## config.mk

```make
export PLATFORM = asap7
export DESIGN_NAME = cpu_controller_flat
export DESIGN_NICKNAME = d
export VERILOG_FILES = /design/src/rtl/cpu_pkg.sv /design/src/rtl/cpu_controller_if.sv /design/src/rtl/cpu_ctrl_decode.sv /design/src/rtl/cpu_controller.sv /design/src/flat_wrapper.sv
export SDC_FILE = /design/constraint.sdc
export NUM_CORES = 1
export LEC_CHECK = 0
export BUFFER_PORTS_ARGS = -buffer_cell BUFx4_ASAP7_75t_R
export CAP_MARGIN = 20
export CORE_AREA = 1 1 5.1 5.3
export CORNER = BC
export CTS_BUF_LIST = BUFx2_ASAP7_75t_R
export DETAILED_ROUTE_END_ITERATION = 16
export DIE_AREA = 0 0 6.1 6.3
export PLACE_DENSITY = 0.63
export SYNTH_ARGS = -nofsm -noshare
export SYNTH_HDL_FRONTEND = slang
export SYNTH_SLANG_ARGS = --single-unit
```

## constraint.sdc

```tcl
# times in ps, capacitances in fF
create_clock -name clk -period 160 [get_ports clk]
set_input_delay 32 -clock clk [delete_from_list [all_inputs] [get_ports clk]]
set_output_delay 32 -clock clk [all_outputs]
set_load 10 [all_outputs]
```

## src/rtl/cpu_pkg.sv

```systemverilog
// Shared opcodes, phase numbers and strobe bundle
// for the 8-phase accumulator CPU sequencer.
package cpu_pkg;

    localparam int OPCODE_WIDTH = 3;
    localparam int PHASE_WIDTH  = 3;

    typedef logic [OPCODE_WIDTH-1:0] opcode_t;
    typedef logic [PHASE_WIDTH-1:0]  phase_t;

    localparam opcode_t OP_HLT = 3'd0;
    localparam opcode_t OP_SKZ = 3'd1;
    localparam opcode_t OP_ADD = 3'd2;
    localparam opcode_t OP_AND = 3'd3;
    localparam opcode_t OP_XOR = 3'd4;
    localparam opcode_t OP_LDA = 3'd5;
    localparam opcode_t OP_STO = 3'd6;
    localparam opcode_t OP_JMP = 3'd7;

    localparam phase_t PH_INST_ADDR  = 3'd0;
    localparam phase_t PH_INST_FETCH = 3'd1;
    localparam phase_t PH_INST_LOAD  = 3'd2;
    localparam phase_t PH_IDLE       = 3'd3;
    localparam phase_t PH_OP_ADDR    = 3'd4;
    localparam phase_t PH_OP_FETCH   = 3'd5;
    localparam phase_t PH_ALU_OP     = 3'd6;
    localparam phase_t PH_STORE      = 3'd7;

    typedef struct packed {
        logic sel;
        logic rd;
        logic ld_ir;
        logic halt;
        logic inc_pc;
        logic ld_ac;
        logic ld_pc;
        logic wr;
        logic data_e;
    } strobes_t;

    // Opcodes that read an operand from memory into the ALU.
    function automatic logic is_aluop(input opcode_t op);
        return (op == OP_ADD) || (op == OP_AND) ||
               (op == OP_XOR) || (op == OP_LDA);
    endfunction

endpackage

```

## src/rtl/cpu_controller_if.sv

```systemverilog
// Sequencer bus: IR/ALU status in, datapath strobes
// and debug state out.
interface cpu_controller_if;
    import cpu_pkg::*;

    opcode_t opcode;
    logic    zero;
    logic    mem_ready;
    logic    sel;
    logic    rd;
    logic    ld_ir;
    logic    halt;
    logic    inc_pc;
    logic    ld_ac;
    logic    ld_pc;
    logic    wr;
    logic    data_e;
    phase_t  phase;
    logic    halted;

    modport master (
        input  opcode, zero, mem_ready,
        output sel, rd, ld_ir, halt, inc_pc,
        output ld_ac, ld_pc, wr, data_e,
        output phase, halted
    );

    modport slave (
        output opcode, zero, mem_ready,
        input  sel, rd, ld_ir, halt, inc_pc,
        input  ld_ac, ld_pc, wr, data_e,
        input  phase, halted
    );

endinterface

```

## src/rtl/cpu_ctrl_decode.sv

```systemverilog
// Combinational strobe decode from the current phase,
// halted flag, opcode and zero flag.
module cpu_ctrl_decode
    import cpu_pkg::*;
(
    input  phase_t   phase_i,
    input  logic     halted_i,
    input  opcode_t  opcode_i,
    input  logic     zero_i,
    output strobes_t strb_o
);

    logic alu;
    logic sto;
    logic jmp;

    assign alu = is_aluop(opcode_i);
    assign sto = (opcode_i == OP_STO);
    assign jmp = (opcode_i == OP_JMP);

    // Halted overrides everything; otherwise decode per phase.
    always_comb begin
        strb_o = '0;
        if (halted_i) begin
            strb_o.halt = 1'b1;
        end else begin
            unique case (phase_i)
                PH_INST_ADDR: begin
                    strb_o.sel = 1'b1;
                end
                PH_INST_FETCH: begin
                    strb_o.sel = 1'b1;
                    strb_o.rd  = 1'b1;
                end
                PH_INST_LOAD, PH_IDLE: begin
                    strb_o.sel   = 1'b1;
                    strb_o.rd    = 1'b1;
                    strb_o.ld_ir = 1'b1;
                end
                PH_OP_ADDR: begin
                    strb_o.inc_pc = 1'b1;
                    strb_o.halt   = (opcode_i == OP_HLT);
                end
                PH_OP_FETCH: begin
                    strb_o.rd = alu;
                end
                PH_ALU_OP: begin
                    strb_o.rd     = alu;
                    strb_o.inc_pc = (opcode_i == OP_SKZ) && zero_i;
                    strb_o.ld_pc  = jmp;
                    strb_o.data_e = sto;
                end
                PH_STORE: begin
                    strb_o.rd     = alu;
                    strb_o.ld_ac  = alu;
                    strb_o.ld_pc  = jmp;
                    strb_o.wr     = sto;
                    strb_o.data_e = sto;
                end
            endcase
        end
    end

endmodule

```

## src/rtl/cpu_controller.sv

```systemverilog
// 8-phase instruction sequencer: phase counter, sticky
// halt and memory-ready stall around the strobe decoder.
module cpu_controller
    import cpu_pkg::*;
(
    input logic clk,
    input logic rst_n,
    cpu_controller_if.master bus
);

    phase_t   phase_q;
    phase_t   phase_d;
    logic     halted_q;
    logic     halted_d;
    logic     stall;
    strobes_t strb;

    cpu_ctrl_decode u_decode (
        .phase_i  (phase_q),
        .halted_i (halted_q),
        .opcode_i (bus.opcode),
        .zero_i   (bus.zero),
        .strb_o   (strb)
    );

    // Operand fetch only waits when it actually reads memory.
    assign stall = !bus.mem_ready &&
                   ((phase_q == PH_INST_FETCH) ||
                    (phase_q == PH_OP_FETCH && strb.rd));

    // Next phase: freeze when halted or halting, hold on stall.
    always_comb begin
        phase_d  = phase_q + phase_t'(1);
        halted_d = halted_q;
        if (halted_q) begin
            phase_d = phase_q;
        end else if (phase_q == PH_OP_ADDR && bus.opcode == OP_HLT) begin
            halted_d = 1'b1;
            phase_d  = phase_q;
        end else if (stall) begin
            phase_d = phase_q;
        end
    end

    // State registers with synchronous active-low reset.
    always_ff @(posedge clk) begin
        if (!rst_n) begin
            phase_q  <= PH_INST_ADDR;
            halted_q <= 1'b0;
        end else begin
            phase_q  <= phase_d;
            halted_q <= halted_d;
        end
    end

    assign bus.sel    = strb.sel;
    assign bus.rd     = strb.rd;
    assign bus.ld_ir  = strb.ld_ir;
    assign bus.halt   = strb.halt;
    assign bus.inc_pc = strb.inc_pc;
    assign bus.ld_ac  = strb.ld_ac;
    assign bus.ld_pc  = strb.ld_pc;
    assign bus.wr     = strb.wr;
    assign bus.data_e = strb.data_e;
    assign bus.phase  = phase_q;
    assign bus.halted = halted_q;

endmodule
```

## src/flat_wrapper.sv

```systemverilog
// flat-port wrapper written by rule: the top's interface ports become plain ports
module cpu_controller_flat import cpu_pkg::*;
  (clk, rst_n, bus_opcode, bus_zero, bus_mem_ready, bus_sel, bus_rd, bus_ld_ir, bus_halt, bus_inc_pc, bus_ld_ac, bus_ld_pc, bus_wr, bus_data_e, bus_phase, bus_halted);
  cpu_controller_if bus_i ();
  input logic clk;
  input logic rst_n;
  input wire logic [$bits(bus_i.opcode)-1:0] bus_opcode;
  input wire logic [$bits(bus_i.zero)-1:0] bus_zero;
  input wire logic [$bits(bus_i.mem_ready)-1:0] bus_mem_ready;
  output wire logic [$bits(bus_i.sel)-1:0] bus_sel;
  output wire logic [$bits(bus_i.rd)-1:0] bus_rd;
  output wire logic [$bits(bus_i.ld_ir)-1:0] bus_ld_ir;
  output wire logic [$bits(bus_i.halt)-1:0] bus_halt;
  output wire logic [$bits(bus_i.inc_pc)-1:0] bus_inc_pc;
  output wire logic [$bits(bus_i.ld_ac)-1:0] bus_ld_ac;
  output wire logic [$bits(bus_i.ld_pc)-1:0] bus_ld_pc;
  output wire logic [$bits(bus_i.wr)-1:0] bus_wr;
  output wire logic [$bits(bus_i.data_e)-1:0] bus_data_e;
  output wire logic [$bits(bus_i.phase)-1:0] bus_phase;
  output wire logic [$bits(bus_i.halted)-1:0] bus_halted;
  assign bus_i.opcode = bus_opcode;
  assign bus_i.zero = bus_zero;
  assign bus_i.mem_ready = bus_mem_ready;
  assign bus_sel = bus_i.sel;
  assign bus_rd = bus_i.rd;
  assign bus_ld_ir = bus_i.ld_ir;
  assign bus_halt = bus_i.halt;
  assign bus_inc_pc = bus_i.inc_pc;
  assign bus_ld_ac = bus_i.ld_ac;
  assign bus_ld_pc = bus_i.ld_pc;
  assign bus_wr = bus_i.wr;
  assign bus_data_e = bus_i.data_e;
  assign bus_phase = bus_i.phase;
  assign bus_halted = bus_i.halted;
  cpu_controller u_core (.clk(clk), .rst_n(rst_n), .bus(bus_i));
endmodule
```

==> results of run 1 <==
==> report_power, final <==
group | total, W | leakage [nW] | internal (W) | switching, W
Combinational | 0.0000813 | 6.83 | 0.0000397 | 0.0000415
Clock | 0.0000507 | 0.174 | 0.0000326 | 0.0000180
Sequential | 0.0000452 | 0.732 | 0.0000419 | 0.00000334
==> flip-flops by register name, summed over array words and instances (netlist names) <==
name,count
u_core.bus.halted,1
u_core.bus.phase,3
==> worst paths after layout <==
path	start	endpoint	slack, ps	cells after the start
hold / removal	rst_n	u_core.bus.phase[1]	26	2
setup / recovery	u_core.bus.phase[1]	bus_wr	-35	5
setup reg to reg	u_core.bus.phase[1]	u_core.bus.halted	11	5
hold reg to reg	u_core.bus.phase[1]	u_core.bus.phase[1]	71	3
==> cell usage after synthesis (all sizes together) <==
| cell | number | area, um2 |
|---|---|---|
| OR4 | 1 | 0.102 |
| XOR2 | 1 | 0.160 |
| INV | 7 | 0.379 |
| OR5 | 1 | 0.117 |
| OR3 | 2 | 0.175 |
| OAI21 | 1 | 0.117 |
| XNOR2 | 1 | 0.160 |
| BUF | 1 | 0.0875 |
| AND4 | 2 | 0.219 |
| AND2 | 4 | 0.467 |
| DFFHQN | 4 | 1.17 |
| AOI21 | 1 | 0.117 |
| AO21 | 1 | 0.0875 |
| OA211 | 3 | 0.350 |
| AND3 | 4 | 0.350 |
| NAND2 | 3 | 0.262 |
==> stage by stage <==
stage / cells / total power (W) / TNS (ps) / hold slack [ps]
floorplan: 37 / 0.0000891 / -52.4 / 32.9
global placement: 93 / 0.000116 / -27.7 / 53.7
detailed placement: 93 / 0.000116 / -29.7 / 53.6
CTS: 98 / 0.000174 / -192 / 25.5
global route: 98 / 0.000183 / -226 / 25.5
finish: 98 / 0.000177 / -193 / 25.7
==> logic make-up (layout without fill, tap and decap cells) <==
kind of cell | after synthesis | in the layout
buffers and inverters | 8 | 39
AO/OA/AOI/OAI | 6 | 6
XOR/XNOR | 2 | 2
flip-flops | 4 | 4
AND/OR/NAND/NOR | 17 | 17
==> layout make-up <==
cell class | instances | area [um2]
sequential | 4 | 1.20
timing repair buffer | 28 | 3.50
multi-input combinational | 25 | 2.95
tap | 30 | 0.875
inverter | 7 | 0.452
fill | 92 | 7.14
clock buffer | 4 | 0.292
==> timing repair <==
item,CTS,global route
hold buffers,0,0
pin swaps,1,2
setup buffers,2,0
endpoints found under the setup margin,10,11
gates resized for setup,22,4
==> per-layer routing <==
metal  vias to the layer above  GRT usage  share of wire
M4                          13     0.0356           0.12
M1                         188          -              -
M5                           0     0.0272          0.074
M2                         246     0.0881           0.38
M3                          35     0.0683           0.41
M6                           0          0              0
M7                           -          0              0
==> metrics.md, run 1 <==
| Metric | Value |
|---|---|
| Post-synthesis compound-gate area fraction | 0.155 |
| Fin crit period | 195 ps |
| Residual DRC | 0 |
| Maximum root-to-sink buffer count | 2 |
| Setup Skew | 1.30 ps |
| Post-Syn Nets | 44 |
| Largest family of logic cells by synthesized area | simple AND/OR/NAND/NOR gates |
| Most common cell after layout, fill and taps aside | BUFx4 |
| Vias in the first global route | 447 |
| Power density cells | 19100 nW/um2 |
| Simple-gate portion of the synthesized area | 0.392 |
| Routability Congestion | 0.487 |
| Worst path max stage delay | 50 ps |
| Max transition margin | 0.912 |
| Status | complete, but fails checks |
| DRT Wirelength | 122 um |
| Port Buffers | 19 |
| Final ANT Viol Nets | 0 |
| Critical path fanouts, max | 4 |
| RSZ-0062 raised after global routing | true |
| TritonCTS buffer count | 3 |
| M4 WL post-DR | 15 um |
| VDD IR-drop max | 4950 uV |
| Vias | 482 |
| Syn Area/Cell | 0.117 um2 |
| H-tree level count | 1 |
| Violated checks | setup timing |
| Std-Cell Rows | 15 |
| I/O pin count | 20 |
| Worst slew pin tran | 28.1 ps |
| Post-synthesis cell area | 4.32 um2 |
| Crit. End Element | primary output |
| Area of the die | 38.4 um2 |
| Die height | 6.30 um |
| DR iter-0 viols | 3 |
| Clock transition at path regs | 9 ps |
| Final setup viols | 9 |
| Worst Hold Class | primary input to register |
| Crit-path cells | INVx4, AND3x4, AND4x2, AND2x4, BUFx12f |
| Share of layout cells above drive strength 1 | 0.765 |
| Largest delay contributor family on the critical path | simple AND/OR/NAND/NOR gates |
| Wl on M2 | 46 um |
| Latest clock arrival within the worst-skew pair | 26 ps |
| Slowest CP cell | DFFHQNx2 |
| Antenna Cells | 0 |
| Final hold violations | 0 |
| Wire length per cell | 1.24 um |
| Pre-CTS setup slack | -15.4 ps |
| Post-route cell area | 9.26 um2 |
| Adder-Cell Fraction of Synth Area | 0 |
| CTS root buf | BUFx2 |
| Core area | 16.4 um2 |
| Die W | 6.10 um |
| Crit start category | register |
| Pins Over Slew Limit | 0 |
| Post-DP Area | 7.92 um2 |
| Largest net degree at the start of global routing | 8 |
| Routed length on M3 | 50 um |
| Initial DRT Pass Iterations | 2 |
| Crit path required time | 128 ps |
| YS warnings | 1 |
| GRT Util Overall | 0.0435 |
| Fmax | 5140 MHz |
| Sequential area share after synthesis | 0.270 |
| Final worst-path setup slack | -34.6 ps |
| Fin crit share | 1.22 |
| Most frequent cells in the layout | 10 x BUFx4, 9 x BUFx6f, 6 x BUFx3 |
| Gate Count Post-Synth | 37 |
| Clock sink count | 4 |
| Critical Path AT | 163 ps |
| XOR/XNOR Fraction of Synth Area | 0.0743 |
| Leakage | 7.74 nW |
| Grt ovf | 0 |
| DR vias/cell | 4.92 |
| Critical path type | register to primary output |
| Synth cell types | 20 |
| Layout Nets | 76 |
| CTS tree | done |
| Initial core utilization | 0.263 |
| Detail Placement HPWL | 93.4 um |
| Area growth, synth to finish | 115% |
| Number of synthesized register bits | 4 |
| First-pass GRT wire length | 205 um |
| Final Core Density | 0.564 |
| Max-cap violations | 0 |
| Crit path buf inv count | 2 |
No activity file was read; power rests on OpenSTA's default activity.
==> inputs of run 2 (changes only) <==
Settings changed: PLACE_DENSITY 0.63 to 0.68, SYNTH_HIERARCHICAL from default to 1, SYNTH_MINIMUM_KEEP_SIZE from default to 0.
==> run 2 against run 1 <==
Effect of this change: power fell by 8.3%; synthesized area is 16% higher; clock skew fell by 0.44 ps; the flow still finishes with violations (setup timing); sequential power is 4% lower; first-iteration DRC count rose to 3.0 times the previous value; highest routed layer unchanged.
==> metrics.md, run 2 <==
| Metric | Value |
|---|---|
| Part of the power in registers | 0.266 |
| Max-cap violations | 0 |
| Final setup viols | 11 |
| Power density cells | 15200 nW/um2 |
| Fin crit period | 184 ps |
| Area of the die | 38.4 um2 |
| Number of fill cells | 88 |
| Most common cell after layout, fill and taps aside | BUFx3 |
| Area of the multi-input gates | 3.46 um2 |
| Wire length per cell | 1.17 um |
| Detail Placement HPWL | 104 um |
| Antenna Cells | 0 |
| Worst Hold Class | primary input to register |
| P_sw | 0.0000565 W |
| Total power | 0.000163 W |
| Top post-synthesis cells by count | 7 x INVx1, 4 x DFFHQNx1, 4 x OA21x2, 4 x OR4x1 |
| Violated checks | setup timing |
| Synth cell types | 20 |
| Power Internal | 0.000106 W |
| Critical path fanouts, max | 5 |
| Fmax | 5430 MHz |
| Pins Over Slew Limit | 0 |
| CTS root buf | BUFx2 |
| Layout Nets | 94 |
| R2R setup slack | -9 ps |
| Setup Skew | 0.869 ps |
| Most frequent cells in the layout | 15 x BUFx3, 14 x BUFx6f, 8 x BUFx4 |
| Area growth, synth to finish | 114% |
| Largest delay contributor family on the critical path | simple AND/OR/NAND/NOR gates |
| Vias | 547 |
| Post-Syn Nets | 51 |
| Worst R2R Start | u_core/bus.halted |
| Syn Area/Cell | 0.114 um2 |
| Worst path max stage delay | 42 ps |
| Worst R2R End | u_core/bus.phase[0] |
| R2R cell count | 8 |
| Synth top area share | 0.233 |
| Initial core utilization | 0.305 |
| Maximum root-to-sink buffer count | 2 |
| Post-synthesis cell area | 5.00 um2 |
| Final hold violations | 0 |
| Crit start category | register |
| TritonCTS buffer count | 3 |
| Grt M2 use | 0.0767 |
| Sequential Area | 1.20 um2 |
| Most common cell in the synthesized netlist | INVx1 |
| DRT Wirelength | 134 um |
| Initial DRT Pass Iterations | 2 |
| Port Buffers | 19 |
| Max reg flops | 3 |
| Critical Path AT | 152 ps |
| Clock transition at path regs | 7 ps |
| Sequential area share after synthesis | 0.233 |
| Die W | 6.10 um |
| CTS tree | done |
| Switch share | 0.347 |
| Core area | 16.4 um2 |
| Clk pwr share | 0.244 |
| Synth top area cells | DFFHQNx1 23%, OA21x2 8.2%, OR4x1 8.2% |
| Grt ovf | 0 |
| Std-Cell Rows | 15 |
| VDD IR-drop max | 2630 uV |
| Worst Hold End | u_core/bus.phase[0] |
| Hold_sp | rst_n |
| Final Core Density | 0.653 |
| Number of synthesized register bits | 4 |
| Die height | 6.30 um |
| Synth Flop Type | DFFHQNx1 |
| Residual DRC | 0 |
| Worst slew pin tran | 28.9 ps |
| Most used routing layer | M3 |
| Vias in the first global route | 543 |
| Crit path required time | 128 ps |
| Slowest CP cell | DFFHQNx1 |
| Max transition margin | 0.910 |
| Routability Congestion | 0.504 |
| Area leader, netlist | DFFHQNx1 |
| Share of layout cells above drive strength 1 | 0.753 |
| I/O pin count | 20 |
| Latest clock arrival within the worst-skew pair | 25 ps |
| Crit. End Element | primary output |
| Combinational Power Share | 0.489 |
| RSZ-0062 raised after global routing | true |
| Worst hold stages | 2 |
| First-pass GRT wire length | 214 um |
| DR iter-0 viols | 9 |
| Critical path type | register to primary output |
| Largest net degree at the start of global routing | 7 |
| Fin Setup TNS | -179 ps |
| Hold-fix buffers, CTS | 0 |
| Crit-path cells | INVx3, OR4x1, OR3x1, NAND2x1, BUFx6f |
| Leakage | 9.22 nW |
| Gate Count Post-Synth | 44 |
| YS warnings | 34 |
| DR vias/cell | 4.76 |
| M3 Use GR | 0.0895 |
| Status | complete, but fails checks |
| Clock sink count | 4 |
| Fin crit share | 1.15 |
| Global routing M4 resource utilization | 0.0206 |
| Final worst-path setup slack | -24.3 ps |
| H-tree level count | 1 |
| Final ANT Viol Nets | 0 |
| GRT Util Overall | 0.0448 |
| Crit path buf inv count | 2 |
| Post-synth ARST share | 0 |
==> run 2: cell count changes in the layout (fill, tap and decap cells not counted), sizes merged, moves of 2 or more <==
| cell | previous run | this run |
|---|---|---|
| NAND2 | 3 | 1 |
| OA21 | 0 | 4 |
| AND2 | 4 | 1 |
| OA211 | 3 | 1 |
| BUF | 32 | 41 |
| AOI21 | 1 | 3 |
| OR4 | 1 | 4 |
| INV | 7 | 10 |
| OR3 | 2 | 4 |
==> run 2: what timing repair did <==
| action | in CTS | in global routing |
|---|---|---|
| resized for setup | 20 | 8 |
| setup endpoints to repair | 9 | 12 |
| setup buffers | 2 | 6 |
| gates cloned | 0 | 0 |
| pin swaps | 5 | 4 |
==> run 2: how the worst max path moves through the flow <==
| stage | from | to | slack, ps | cells past startpoint |
|---|---|---|---|---|
| final | u_core/bus.phase[1] | bus_halt | -24 | 5 |
| after global routing | u_core/bus.phase[1] | bus_halt | -28 | 5 |
| after CTS | u_core/bus.phase[1] | bus_halt | -25 | 5 |
| after detailed placement | u_core/bus.halted | bus_ld_pc | -7 | 5 |
| after global placement | u_core/bus.halted | bus_data_e | -6 | 5 |
| after floorplan | u_core/bus.halted | u_core/bus.phase[0] | -32 | 7 |
==> run 2: per-layer routing <==
layer,wire [um],share of wire
M4,15,0.11
M3,62,0.46
M6,0,0
M2,47,0.35
M7,0,0
M5,8,0.060
==> run 2: final cells by class <==
type	count	share of cell area
Inverter	10	0.0639
Timing Repair Buffer	38	0.400
Sequential cell	4	0.112
Tap cell	30	0.0816
Clock buffer	3	0.0204
Multi-Input combinational cell	30	0.322
==> run 2: kinds of logic after synthesis <==
logic type / synth area share
XOR/XNOR: 0.0641
AO/OA/AOI/OAI: 0.192
AND/OR/NAND/NOR: 0.411
flip-flops: 0.233
buffers and inverters: 0.0991
==> run 2: power groups by stage <==
stage / Clock (W) / Sequential, W / Combinational [W]
2_1_floorplan: 0 / 0.0000444 / 0.0000399
3_3_place_gp: 0 / 0.0000440 / 0.0000666
3_5_place_dp: 0 / 0.0000440 / 0.0000666
4_1_cts: 0.0000399 / 0.0000433 / 0.0000717
5_1_grt: 0.0000414 / 0.0000434 / 0.0000818
6_report: 0.0000397 / 0.0000433 / 0.0000795
==> run 2: worst register-to-register path, stage by stage (launching register included) <==
cell	delay [ps]
DFFHQNx2	46
INVx5	8
INVx4	7
OA21x2	16
OA21x2	18
BUFx3	14
OA211x2	18
OR3x1	12
AND3x2	19
==> run 2: per-stage QoR <==
stage               instances  instance area [um2]  worst slack (ps)  hold WS [ps]
floorplan                  44                 5.22             -31.9          32.7
global placement          105                 9.08             -5.80          52.0
detailed placement        105                 9.08             -6.90          52.1
CTS                       109                 9.93             -24.9          25.4
global route              115                 10.7             -28.3          25.1
finish                    115                 10.7             -24.3          25.4
==> inputs of run 3 (changes only) <==
Settings changed: PLACE_DENSITY 0.68 to default.
==> run 3 against run 2 <==
Effect of this change: the flow still finishes with violations (setup timing); combinational power decreased by 2%; maximum frequency decreased by 0.66%; routed wire length decreased by 2.2%; critical endpoint is now bus_ld_pc.
==> metrics.md, run 3 (synthesis gave the netlist of run 2 again) <==
| Metric | Value |
|---|---|
| Status | complete, but fails checks |
| Violated checks | setup timing |
| Antenna Cells | 0 |
| VDD IR-drop max | 3360 uV |
| Initial core utilization | 0.305 |
| Grt ovf | 0 |
| Setup Skew | 1.57 ps |
| Maximum root-to-sink buffer count | 2 |
| Worst Hold End | u_core/bus.phase[0] |
| Final hold violations | 0 |
| Fin crit period | 186 ps |
| Vias in the first global route | 547 |
| Final worst-path setup slack | -25.5 ps |
| Share of layout cells above drive strength 1 | 0.744 |
| Final ANT Viol Nets | 0 |
| Final Core Density | 0.636 |
| Die height | 6.30 um |
| Area of the die | 38.4 um2 |
| Crit path required time | 128 ps |
| Hold_sp | rst_n |
| Crit-path cells | INVx5, INVx4, AND3x4, AND4x2, BUFx6f |
| Worst Hold Class | primary input to register |
| DRT Wirelength | 131 um |
| Crit. End Element | primary output |
| DR vias/cell | 4.71 |
| Pins Over Slew Limit | 0 |
| Worst slew pin tran | 29.1 ps |
| Area growth, synth to finish | 108% |
| Vias | 528 |
| Residual DRC | 0 |
| Crit start category | register |
| Most frequent cells in the layout | 14 x BUFx6f, 11 x BUFx3, 9 x BUFx4 |
| First-pass GRT wire length | 216 um |
| Max transition margin | 0.909 |
| H-tree level count | 1 |
| CTS root buf | BUFx2 |
| Final setup viols | 10 |
| Most common cell after layout, fill and taps aside | BUFx6f |
| Worst path max stage delay | 47 ps |
| DR iter-0 viols | 12 |
| Slowest CP cell | DFFHQNx2 |
| Worst R2R Start | u_core/bus.phase[1] |
| Fin Setup TNS | -188 ps |
| Grt M2 use | 0.0878 |
| Die W | 6.10 um |
| Std-Cell Rows | 15 |
| Power density cells | 16400 nW/um2 |
| Fmax | 5390 MHz |
| Critical Path AT | 154 ps |
| Clock sink count | 4 |
| Fin crit share | 1.16 |
| I/O pin count | 20 |
| Most used routing layer | M2 |
| R2R cell count | 8 |
| Routability Congestion | 0.470 |
| Clock transition at path regs | 9 ps |
| Layout Nets | 90 |
| Critical path type | register to primary output |
| Max reg flops | 3 |
| R2R setup slack | -11 ps |
| Leakage | 8.68 nW |
| Max-cap violations | 0 |
| Port Buffers | 19 |
| Initial DRT Pass Iterations | 2 |
| Number of fill cells | 96 |
| TritonCTS buffer count | 3 |
| Critical path fanouts, max | 4 |
| Sequential Area | 1.20 um2 |
| GRT Util Overall | 0.0456 |
| Largest net degree at the start of global routing | 6 |
| Worst hold stages | 2 |
| Worst R2R End | u_core/bus.phase[0] |
| Detail Placement HPWL | 106 um |
| CTS tree | done |
| M3 Use GR | 0.0854 |
| Global routing M4 resource utilization | 0.0183 |
| Area of the multi-input gates | 3.46 um2 |
| Core area | 16.4 um2 |
| Latest clock arrival within the worst-skew pair | 26 ps |
| RSZ-0062 raised after global routing | true |
| Wire length per cell | 1.17 um |
## run 3: critical path: cells and delay by family (launching register included)
family,cells,cell delay (ps)
AND/OR/NAND/NOR,2,48
flip-flops,1,47
buffers and inverters,3,31
## run 3: area by class of cell
cell class,count,area share
repair buffers,34,0.376
multi-input cells,30,0.331
flip-flops and latches,4,0.115
well taps,30,0.0839
inverters,10,0.0657
clock buffers,4,0.0280
## run 3: how the worst max path moves through the flow
| stage | from | to | slack, ps | depth (start not counted) |
|---|---|---|---|---|
| floorplan | u_core/bus.halted | u_core/bus.phase[0] | -32 | 7 |
| global placement | u_core/bus.halted | bus_ld_pc | -7 | 5 |
| detailed placement | u_core/bus.halted | bus_data_e | -7 | 5 |
| CTS | u_core/bus.halted | bus_data_e | -25 | 5 |
| global route | u_core/bus.halted | bus_ld_pc | -29 | 5 |
| finish | u_core/bus.halted | bus_ld_pc | -26 | 5 |
## run 3: repair_timing
item / in CTS / in global routing
setup buffers: 3 / 1
setup endpoints to repair: 10 / 12
resized for setup: 20 / 6
hold endpoints to repair: 0 / 0
pin swaps: 6 / 4
hold buffers: 0 / 0
## run 3: report_power, final
group          switching [W]  leakage (nW)  internal, W
Combinational      0.0000385          7.77    0.0000394
Sequential        0.00000235         0.738    0.0000409
Clock              0.0000170         0.174    0.0000326
## run 3: per-layer routing
layer	vias to the layer above	routed length, um
M1	231	-
M2	258	45
M3	28	64
M4	11	12
M5	0	8
M6	0	0
M7	-	0
## run 3: metrics by stage
step | power, W | setup WS, ps | cells | hold slack, ps | instance area, um2
floorplan | 0.0000844 | -31.9 | 44 | 32.7 | 5.22
global placement | 0.000111 | -6.80 | 104 | 51.8 | 9.05
detailed placement | 0.000111 | -6.89 | 104 | 51.9 | 9.05
CTS | 0.000167 | -24.7 | 111 | 25.2 | 10.1
global route | 0.000175 | -28.8 | 112 | 24.7 | 10.4
finish | 0.000171 | -25.5 | 112 | 25.3 | 10.4
